`src/rtl/piano_tone_gen.sv`:
```
// Multi-key square-wave tone generator: synchronises keys and octave, picks the
// highest pressed key and toggles the speaker every effective half-period.
module piano_tone_gen #(
    parameter int NUM_KEYS    = 12,
    parameter int CNT_W       = 19,
    parameter int SYNC_STAGES = 2
) (
    input  logic                clk,
    input  logic                rst_n,
    input  logic [NUM_KEYS-1:0] key,
    input  logic [1:0]          octave_sel,
    input  logic                mute,
    output logic                speaker,
    output logic                note_valid,
    output logic [3:0]          note_idx
);

    // Octave-4 half-periods in 50 MHz cycles, one per semitone.
    function automatic logic [CNT_W-1:0] base_half(input logic [3:0] idx);
        logic [CNT_W-1:0] h;
        case (idx)
            4'd0:    h = CNT_W'(95557);
            4'd1:    h = CNT_W'(90194);
            4'd2:    h = CNT_W'(85132);
            4'd3:    h = CNT_W'(80353);
            4'd4:    h = CNT_W'(75844);
            4'd5:    h = CNT_W'(71588);
            4'd6:    h = CNT_W'(67570);
            4'd7:    h = CNT_W'(63777);
            4'd8:    h = CNT_W'(60198);
            4'd9:    h = CNT_W'(56819);
            4'd10:   h = CNT_W'(53630);
            4'd11:   h = CNT_W'(50620);
            default: h = '0;
        endcase
        return h;
    endfunction

    logic [NUM_KEYS-1:0] key_sync_q [SYNC_STAGES];
    logic [NUM_KEYS-1:0] key_sync_d [SYNC_STAGES];
    logic [1:0]          oct_sync_q [SYNC_STAGES];
    logic [1:0]          oct_sync_d [SYNC_STAGES];

    logic             note_valid_q, note_valid_d;
    logic [3:0]       note_idx_q, note_idx_d;
    logic [CNT_W-1:0] tc_q, tc_d;
    logic [1:0]       oct_q, oct_d;
    logic             mute_q, mute_d;
    logic [CNT_W-1:0] cnt_q, cnt_d;
    logic             spk_q, spk_d;

    logic [NUM_KEYS-1:0] key_s;
    logic [1:0]          oct_s;
    logic                sel_valid;
    logic [3:0]          sel_idx;
    logic [CNT_W-1:0]    sel_half;
    logic [CNT_W-1:0]    sel_eff;
    logic [CNT_W-1:0]    sel_tc;
    logic                note_change;

    always_comb begin
        key_sync_d[0] = key;
        oct_sync_d[0] = octave_sel;
        for (int s = 1; s < SYNC_STAGES; s++) begin
            key_sync_d[s] = key_sync_q[s-1];
            oct_sync_d[s] = oct_sync_q[s-1];
        end
    end

    assign key_s = key_sync_q[SYNC_STAGES-1];
    assign oct_s = oct_sync_q[SYNC_STAGES-1];

    // Top-note priority: the last set bit found in ascending order wins.
    always_comb begin
        sel_valid = 1'b0;
        sel_idx   = 4'd0;
        for (int i = 0; i < NUM_KEYS; i++) begin
            if (key_s[i]) begin
                sel_valid = 1'b1;
                sel_idx   = 4'(i);
            end
        end
    end

    always_comb begin
        sel_half = base_half(sel_idx);
        case (oct_s)
            2'd0:    sel_eff = sel_half << 1;
            2'd1:    sel_eff = sel_half;
            2'd2:    sel_eff = sel_half >> 1;
            default: sel_eff = sel_half >> 2;
        endcase
        sel_tc = sel_valid ? (sel_eff - CNT_W'(1)) : '0;
    end

    assign note_change = (sel_idx != note_idx_q) || (oct_s != oct_q);

    always_comb begin
        note_valid_d = sel_valid;
        note_idx_d   = sel_idx;
        tc_d         = sel_tc;
        oct_d        = oct_s;
        mute_d       = mute;
    end

    // Priority: release > mute > (re)start > note change > count.
    // A restart is the first edge with a note and no mute; it behaves like a
    // fresh note so the low phase after unmute is a full half-period.
    always_comb begin
        cnt_d = cnt_q;
        spk_d = spk_q;
        if (!sel_valid) begin
            cnt_d = '0;
            spk_d = 1'b0;
        end else if (mute) begin
            cnt_d = '0;
            spk_d = 1'b0;
        end else if (!note_valid_q || mute_q) begin
            cnt_d = '0;
            spk_d = 1'b0;
        end else if (note_change) begin
            cnt_d = '0;
        end else if (cnt_q == tc_q) begin
            cnt_d = '0;
            spk_d = ~spk_q;
        end else begin
            cnt_d = cnt_q + CNT_W'(1);
        end
    end

    always_ff @(posedge clk or negedge rst_n) begin
        if (!rst_n) begin
            for (int s = 0; s < SYNC_STAGES; s++) begin
                key_sync_q[s] <= '0;
                oct_sync_q[s] <= '0;
            end
            note_valid_q <= 1'b0;
            note_idx_q   <= 4'd0;
            tc_q         <= '0;
            oct_q        <= 2'd0;
            mute_q       <= 1'b0;
            cnt_q        <= '0;
            spk_q        <= 1'b0;
        end else begin
            for (int s = 0; s < SYNC_STAGES; s++) begin
                key_sync_q[s] <= key_sync_d[s];
                oct_sync_q[s] <= oct_sync_d[s];
            end
            note_valid_q <= note_valid_d;
            note_idx_q   <= note_idx_d;
            tc_q         <= tc_d;
            oct_q        <= oct_d;
            mute_q       <= mute_d;
            cnt_q        <= cnt_d;
            spk_q        <= spk_d;
        end
    end

    assign speaker    = spk_q;
    assign note_valid = note_valid_q;
    assign note_idx   = note_idx_q;

endmodule

```
`config.mk`:
```
export PLATFORM = ihp-sg13g2
export DESIGN_NAME = piano_tone_gen
export DESIGN_NICKNAME = d
export VERILOG_FILES = /design/src/rtl/piano_tone_gen.sv
export SDC_FILE = /design/constraint.sdc
export NUM_CORES = 1
export LEC_CHECK = 0
export BUFFER_PORTS_ARGS = -buffer_cell sg13g2_buf_4
export CAP_MARGIN = 20
export CORE_ASPECT_RATIO = 1.75
export CORE_MARGIN = 22
export CORE_UTILIZATION = 59
export DETAILED_ROUTE_END_ITERATION = 8
export HOLD_SLACK_MARGIN = 0.06
export PLACE_DENSITY = 0.84
export SYNTH_ARGS = -nofsm -noshare
export SYNTH_HDL_FRONTEND = slang
export SYNTH_SLANG_ARGS = --single-unit
```
`constraint.sdc`:
```
create_clock -name clk -period 2.61 [get_ports clk]
set_input_delay 0.6525 -clock clk [delete_from_list [all_inputs] [get_ports clk]]
set_output_delay 0.6525 -clock clk [all_outputs]
set_load 0.1 [all_outputs]
```
; ---- Word-level counts from Yosys, hierarchy flattened
; Memory sizes are Yosys's and may differ from the RTL's.
; Cells that the tools add are included.
[op_classes]
addsub = 2
mul = 0
div = 0
magnitude_cmp = 0
eq_ne = 7
shift = 0
muxes = 35
bitwise = 1
reduce_logical = 5
[op_table]
columns = operator, n
row1 = two-way mux 19 bit, 6
row2 = one-hot mux 19 bit (3 select lines), 1
row3 = two-way mux 4 bit, 10
row4 = "adder 19 x 1 -> 19 bit, second input constant", 1
row5 = equality test 19 bit, 1
row6 = "subtractor 19 x 1 -> 19 bit, second input constant", 1
row7 = two-way mux 1 bit, 18
row8 = "inequality test 4 x 2 -> 1 bit, second input constant", 1
row9 = "inequality test 4 x 3 -> 1 bit, second input constant", 1
row10 = inequality test 4 bit, 1
row11 = "equality test 2 x 1 -> 1 bit, second input constant", 1
row12 = "equality test 2 bit, second input constant", 1
row13 = zero test 2 bit, 1
row14 = logical OR 1 bit, 2
row15 = inequality test 2 bit, 1
row16 = AND reduction 2 bit, 1
row17 = zero test 1 bit, 1
row18 = NOT 1 bit, 1
[totals]
ff_bits = 75
latchBits = 0
ramBits = 0
rom_bits = 272
input_bits = 17
output_inout_bits = 6
elab_cells = 62
n_memories = 1
[mem_list]
columns = memory, words, width, read_ports, rd_ports_with_merged_regs, wr, line_no
row1 = (name not given), 16, 17, 1, 0, 0, 21  ; case (idx)

; ---- Longest topological paths before layout
; Gate-level depths: netlist of run 1.
[depth]
depth_word = 17
mapped_depth = 12
mapped_depth_nobuf = 9

; ---- Worst setup path before layout of run 1
; No wires, ideal clock.
[synth_timing]
path_kind = register -> register
startpoint = register key_sync_q, in the netlist key_s[10]
endpoint = register cnt_q[13]
setup_ns = 0.116
arrival_time_ns = 1.410
required_time_ns = 2.494
slack_ns = 1.084
stages_incl_launch_ff = 12
n_path_buf = 3
synth_period_minus_slack_ns = 1.526
cell_sequence = dfrbpq_1 > or2_1 > buf_4 > nor2_2 > inv_2 > buf_4 > nand2_1 > a21oi_1 > o21ai_1 > nor4_2 > buf_8 > and2_1
[synth_between]
elab_chain_cells = 8
elab_cells_between_ends = 10
classes_between = eq/ne: 1 / mux: 8 / reduce/logical: 1
[synth_rtl]
columns = item, line_no
row1 = from (decl), 39  ; logic [NUM_KEYS-1:0] key_sync_q [SYNC_STAGES];
row2 = "from (signal, indexed assignment)", 146  ; key_sync_q[s] <= key_sync_d[s];
row3 = two-way mux 4 bit (2 in series), 78  ; if (key_s[i]) begin
row4 = via note_idx_d[3], 45  ; logic [3:0] note_idx_q, note_idx_d;
row5 = inequality test 4 bit, 96  ; assign note_change = (sel_idx != note_idx_q) || (oct_s != oct_q);
row6 = logical OR 1 bit, 96
row7 = two-way mux 19 bit, 121  ; end else if (note_change) begin
row8 = two-way mux 19 bit, 118  ; end else if (!note_valid_q || mute_q) begin
row9 = two-way mux 19 bit, 115  ; end else if (mute) begin
row10 = two-way mux 19 bit, 112  ; if (!sel_valid) begin
row11 = via cnt_d[13], 49  ; logic [CNT_W-1:0] cnt_q, cnt_d;
row12 = to (signal assigned), 154  ; cnt_q <= cnt_d;
row13 = to (decl), 49
; The timed path passes the listed nets, and every way through them passes these cells.
; A chain may end at the register's enable or synchronous reset.

; ---- Worst setup path after layout of run 1
[layout_timing]
startpoint = register key_sync_q, in the netlist key_s[8]
endpoint = register cnt_q[14]
[layout_between]
elab_chain_cells = 10
elab_cells_between_ends = 14
classes_between = eq/ne: 1 / mux: 12 / reduce/logical: 1
[layout_rtl]
columns = item, line_no
row1 = two-way mux 4 bit (4 in series), 78
row2 = inequality test 4 bit, 96
row3 = logical OR 1 bit, 96
row4 = two-way mux 19 bit, 121
row5 = two-way mux 19 bit, 118
row6 = two-way mux 19 bit, 115
row7 = two-way mux 19 bit (*), 112
row8 = via cnt_d[14], 49
; The timed path passes the listed nets; every way through them passes the cells marked *.

==> results of run 1 <==
power groups by stage:
stage	Clock (W)	Sequential, W	Combinational, W
floorplan	0	0.00159	0.0000992
global placement	0	0.00159	0.000162
detailed placement	0	0.00159	0.000166
CTS	0.00130	0.00158	0.000167
global route	0.00135	0.00158	0.000184
finish	0.00128	0.00158	0.000169
per-layer routing:
metal	routed length, um	vias to the layer above
Metal2	6720	1326
Metal5	0	-
Metal4	1330	0
Metal3	3500	162
Metal1	-	1457
layout by cell type, fill, tap and decap left out, types with 7 or more instances in the layout:
master and instances:
a21o_1 13, a21oi_1 19, a221oi_1 8, a22oi_1 7
and2_1 30, buf_1 28, buf_16 16, buf_4 22
dfrbpq_1 74, inv_1 19, nand2_1 24, nand3_1 11
nand4_1 10, nor2_1 32, nor3_1 10, o21ai_1 25
xnor2_1 30, xor2_1 13
flip-flops by register name (all words and copies together), names as in the netlist:
| name | flops |
|---|---|
| cnt_q | 19 |
| key_s | 12 |
| key_sync_d | 12 |
| mute_q | 1 |
| note_idx | 4 |
| note_valid | 1 |
| oct_d | 2 |
| oct_q | 2 |
| oct_sync_d | 2 |
| speaker | 1 |
| tc_q | 18 |
critical path, delay by kind of cell, from the launching register on:
family                    cells  cell delay [ns]
AOI/OAI and AO/OA             2             0.44
xor gates and xnor gates      1             0.16
buffers and inverters         2             0.40
DFF                           1             0.19
and+or+nand+nor               4             0.75
area by class of cell:
class	count	share of cell area, %
sequential	74	46.1
multi-input combinational	272	36.2
inverter	14	0.993
clock buffer	17	9.54
clock inverter	6	0.416
timing repair buffer	51	6.77
worst max path at each step:
stage / endpoint / slack [ns] / depth (start not counted)
finish: cnt_q[14]$_DFF_PN0_ / 0.56 / 9
global route: cnt_q[0]$_DFF_PN0_ / 0.35 / 9
CTS: cnt_q[0]$_DFF_PN0_ / 0.58 / 9
detailed placement: cnt_q[0]$_DFF_PN0_ / 0.60 / 9
global placement: cnt_q[0]$_DFF_PN0_ / 0.67 / 9
floorplan: cnt_q[13]$_DFF_PN0_ / 1.08 / 11
metrics by stage:
| step | setup slack [ns] | power [W] | hold WS [ns] | instances |
|---|---|---|---|---|
| after floorplan | 1.08 | 0.00169 | 0.184 | 376 |
| after global placement | 0.671 | 0.00175 | 0.184 | 411 |
| after CTS | 0.581 | 0.00305 | 0.192 | 434 |
| after global routing | 0.354 | 0.00311 | 0.196 | 434 |
| final | 0.563 | 0.00303 | 0.192 | 434 |
| after detailed placement | 0.599 | 0.00175 | 0.184 | 411 |
cells by family after synthesis:
kind of cell              after synthesis  share of synthesized area [%]
AOI/OAI and AO/OA                      72                           11.3
xor gates and xnor gates               43                           9.30
muxes                                   6                           1.62
and+or+nand+nor                       151                           20.1
buffers and inverters                  30                           3.62
DFF                                    74                           54.0
==> results.md, run 1 <==
* Top-area cell type share of the netlist area at 54.0%
* Max-fanout violation count at 1
* Final Routed Wirelength at 11600 um
* Post-cts sizing count at 0
* Slew @ Worst Pin at 0.333 ns
* Clock buffer count from CTS at 17
* MaxCap Viol Count at 0
* GRT Total Usage at 7.39%
* Post-DR vias/cell at 6.79
* Netlist cell types at 32
* Footprint of the multi-input gates at 2840 um^2
* Crit Path Max Fanout at 8
* Reg2reg setup slack at 0.56 ns
* Logic pwr share at 5.6%
* Int Pwr at 0.00255 W
* Die Width at 125 um
* Static leakage at 271 nW
* Worst setup SP type: flop
* Root Buffer Master: buf_8
* CP Capture Type: flop
* Hold Path Sink: oct_d[0]$_DFF_PN0_
* Status: complete, but fails checks
* H-tree depth at 4
* Die ar. at 23100 um^2
* Sw Share at 15.8%
* Critical path type: flop to flop
* Syn nets at 393
* Initial DRC Count at 246
* Seq. cell area at 3630 um^2
* Minimum clock period at 2.05 ns
* Count of final hold-check violations at 0
* Antenna Cells at 0
* Clk buf depth at 2
* Core area at 11200 um^2
* Synth area leaders: dfrbpq_1 (54%), xnor2_1 (6.5%), and2_1 (4.1%), nor2_1 (3.5%), o21ai_1 (3.4%)
* Worst Path Required at 2.78 ns
* Hold Crit Class: flop to flop
* Initial antenna violation count at 0
* FMAX at 0.488 GHz
* CTS sink count at 74
* Worst r2r dst: cnt_q[14]$_DFF_PN0_
* Dpl hpwl at 8970 um
* Most common library cells after synthesis: dfrbpq_1 (74), nor2_1 (32), and2_1 (30), xnor2_1 (30), o21ai_1 (25)
* Num rows at 37
* YS warnings at 1
* Worst path arrival time at 2.22 ns
* Grt ovf at 0
* Buffers on Ports at 22
* Hold Startpoint: oct_sync_d[0]$_DFF_PN0_
* Sequential share of the synthesized area at 54.0%
* Post-CTS Hold Buffers at 0
* GR Layer Usage Metal3 at 7.76%
* Well Taps at 0
* RR Startpoint: key_s[8]$_DFF_PN0_
* Metal4 Resource Use GR at 0.604%
* Final core utilization at 70.1%
* Largest net degree at the start of global routing at 17
* Top-Level Pins at 23
* DRC Markers at 0
* Vias in the first global route at 2767
* Critical Path, Cell by Cell: buf_1 > nor2_1 > a21oi_1 > nand3_1 > a21oi_1 > xnor2_1 > nor4_2 > buf_1 > and2_1
* Clock network power share at 42.4%
* Area growth syn-to-layout at 17.1%
* Hold depth at 0
* Setup TNS at 0 ns
* Nets at 447
* Fin crit share at 78.4%
* GP Congestion at 0.491
* Global-route wire length before repair at 18200 um
* CP startpoint: key_s[8]$_DFF_PN0_
* Psw at 0.000480 W
* Post-synth top area cell: dfrbpq_1
* Clk pin slew, worst setup/hold paths at 0.03 ns
* Worst-Skew Late Latency at 0.29 ns
* Starting Density at 59.8%
* Metal2 usage at 23.5%
* Die Y at 185 um
* Main synth FF type: dfrbpq_1
* Placed cell areas at 7080 um^2
* Mean Syn Cell Area at 17.8 um^2
* Mapped Area at 6710 um^2
* Reg2Reg Depth at 9
* VDD IR max at 2790 uV
* Final instance area at 7860 um^2
* Clock Skew at 0.00503 ns
* Final setup fails at 0
* Slowest stage delay, CP at 0.29 ns
* GRT Max-Usage Layer: Metal2
* Final Slew Violations at 0
* Number of synthesized register bits at 74
* Via Count at 2945
* Most common cell in the netlist: dfrbpq_1
* ANT nets after route at 0
* Unrepaired setup endpoints after global routing: no
* CTS tree: built
* Share of post-route cells with drive strength above 1 at 10.6%
* Fillers at 489
* PwrDens at 386 nW/um^2
* Slew HR at 86.7%
* Number of detailed-route iterations in the first pass at 4
* Post-CTS setup buffer count at 0
* Seq pwr share at 52.0%
* Violations in the final reports: max-fanout violations
* Syn Inst Count at 376
* CP max-delay cell: nand3_1
* WL per Instance at 26.6 um
Power figures use the tool's default switching activity.
==> inputs of run 2 (changes only) <==
Clock period 2.61 ns to 2.1 ns, I/O delays scaled along.
==> run 2 against run 1 <==
Against the previous run: the run still ends with max-fanout violations unresolved; worst setup slack worse by 0.39 ns; hold slack hardly changed; highest routed layer is now Metal5; sequential share of layout area is 0.30 points lower; wire length is 0.94% lower; sequential power is 24% higher; flip-flop and latch count stayed put; critical path depth is 1 higher; first-iteration DRC count is 17% lower; critical endpoint is now cnt_q[0]$_DFF_PN0_; combinational power is 24% higher; cell count is 1.4% higher; critical path type unchanged; total power is 24% higher.
==> results.md, run 2 (synthesis results as in run 1) <==
* Status: complete, but fails checks
* Violations in the final reports: max-fanout violations
* Clock network power share at 42.4%
* Die Y at 185 um
* Slowest stage delay, CP at 0.27 ns
* Grt ovf at 0
* Number of detailed-route iterations in the first pass at 4
* Reg2Reg Depth at 10
* Crit path to: cnt_q[0]$_DFF_PN0_
* Antenna Cells at 0
* Post-CTS setup buffer count at 0
* Slew @ Worst Pin at 0.369 ns
* Int Pwr at 0.00317 W
* Most frequent cells in the layout: dfrbpq_1 (74), buf_1 (33), nor2_1 (32)
* ANT nets after route at 0
* Fillers at 488
* Most common cell after layout, fill and taps aside: dfrbpq_1
* Minimum clock period at 1.93 ns
* Crit Path Max Fanout at 8
* Placed cell areas at 7110 um^2
* Critical path type: flop to flop
* PwrDens at 476 nW/um^2
* Final instance area at 7910 um^2
* VDD IR max at 9000 uV
* Hold Startpoint: key_sync_d[7]$_DFF_PN0_
* Seq pwr share at 52.0%
* Metal4 wire len at 1670 um
* Metal2 WL at 6400 um
* CTS sink count at 74
* GRT Total Usage at 7.32%
* Final Slew Violations at 0
* Final core utilization at 70.5%
* Largest Register: cnt_q
* Fin crit share at 91.7%
* MaxCap Viol Count at 0
* Count of final hold-check violations at 0
* CP Capture Type: flop
* Clock buffer count from CTS at 17
* Sw Share at 15.8%
* Worst path arrival time at 2.10 ns
* Clock Skew at 0.0148 ns
* Num rows at 37
* Unrepaired setup endpoints after global routing: no
* Well Taps at 0
* Hold Crit Class: flop to flop
* Max reg flops at 19
* Metal4 Resource Use GR at 1.81%
* WL per Instance at 26.0 um
* CTS tree: built
* Logic pwr share at 5.6%
* Top-Level Pins at 23
* Nets at 453
* CP max-delay cell: nor4_2
* Core area at 11200 um^2
* Slew HR at 85.3%
* Final Routed Wirelength at 11400 um
* Initial DRC Count at 204
* Pre-CTS setup slack at 0.238 ns
* Post-CTS Hold Buffers at 0
* Hold slack at 0.192 ns
* CP top delay family: simple AND/OR/NAND/NOR gates
* Starting Density at 59.8%
* Clk buf depth at 2
* Global-route wire length before repair at 18000 um
* Buffers & Inverters on Critical Path at 3
* WL Metal3 at 3370 um
* Vias in the first global route at 2709
* Final worst slack at 0.173 ns
* Die ar. at 23100 um^2
* Dpl hpwl at 8850 um
* RR Startpoint: key_s[8]$_DFF_PN0_
* Post-cts sizing count at 0
* Largest net degree at the start of global routing at 17
* Buffers on Ports at 22
* Max-fanout violation count at 1
* Clk pin slew, worst setup/hold paths at 0.03 ns
* Reg2reg setup slack at 0.17 ns
* Psw at 0.000596 W
* Largest regs: cnt_q: 19 flops, tc_q: 18 flops
* Metal2 usage at 22.5%
* Area growth syn-to-layout at 17.9%
* Worst setup SP type: flop
* CP startpoint: key_s[8]$_DFF_PN0_
* Worst-Skew Late Latency at 0.30 ns
* Share of post-route cells with drive strength above 1 at 10.7%
* H-tree depth at 4
* FMAX at 0.519 GHz
* Post-DR vias/cell at 6.63
* Worst r2r dst: cnt_q[0]$_DFF_PN0_
* Die Width at 125 um
* GRT Max-Usage Layer: Metal2
* Setup TNS at 0 ns
* DRC Markers at 0
* Worst Path Required at 2.27 ns
* Via Count at 2919
* Static leakage at 266 nW
* GR Layer Usage Metal3 at 7.42%
* GP Congestion at 0.490
* Critical path depth at 10
* Root Buffer Master: buf_8
* Final setup fails at 0
* Critical Path, Cell by Cell: buf_1 > nor2_1 > a21oi_1 > nand3_1 > buf_4 > a21oi_1 > xnor2_1 > nor4_2 > buf_1 > nor2b_1
* Initial antenna violation count at 0
-- run 2: changes by cell type in the layout (fill, tap and decap cells not counted), sizes merged --
| cell | before | now |
|---|---|---|
| buf | 68 | 74 |
-- run 2: how the worst min path moves through the flow --
stage,slack [ns],end,depth (start not counted)
final,0.19,key_s[7]$_DFF_PN0_,0
after global placement,0.18,oct_d[1]$_DFF_PN0_,0
after detailed placement,0.19,key_s[4]$_DFF_PN0_,0
after global routing,0.19,key_s[8]$_DFF_PN0_,0
after floorplan,0.18,key_s[0]$_DFF_PN0_,0
after CTS,0.19,key_s[7]$_DFF_PN0_,0
-- run 2: worst register-to-register path, stage by stage, from the launching register on --
cell and delay, ns:
dfrbpq_1 0.20, buf_1 0.18, nor2_1 0.08, a21oi_1 0.17, nand3_1 0.14, buf_4 0.12
a21oi_1 0.18, xnor2_1 0.14, nor4_2 0.27, buf_1 0.20, nor2b_1 0.12
-- run 2: area by class of cell --
type	instances	area [um^2]	area share, %
repair buffers	57	582	7.36
clock inverters	6	32.7	0.413
clock buffers	17	749	9.47
inverters	14	78.0	0.986
multi-input cells	272	2840	35.9
flip-flops and latches	74	3630	45.8
-- run 2: power by group through the flow --
stage                     clock [W]  sequential (W)  combinational (W)
final                       0.00160         0.00196           0.000210
after floorplan                   0         0.00198           0.000123
after global routing        0.00168         0.00196           0.000228
after detailed placement          0         0.00197           0.000204
after global placement            0         0.00197           0.000199
after CTS                   0.00162         0.00196           0.000206
-- run 2: layer usage --
layer   up-vias  part of all wire (%)
Metal1     1471                     -
Metal2     1234                    56
Metal3      210                    29
Metal4        4                    15
Metal5        -                 0.017
-- run 2: through the flow --
stage,power (W),instances
after CTS,0.00378,439
after global placement,0.00217,416
final,0.00377,440
after detailed placement,0.00218,416
after global routing,0.00387,440
after floorplan,0.00210,376
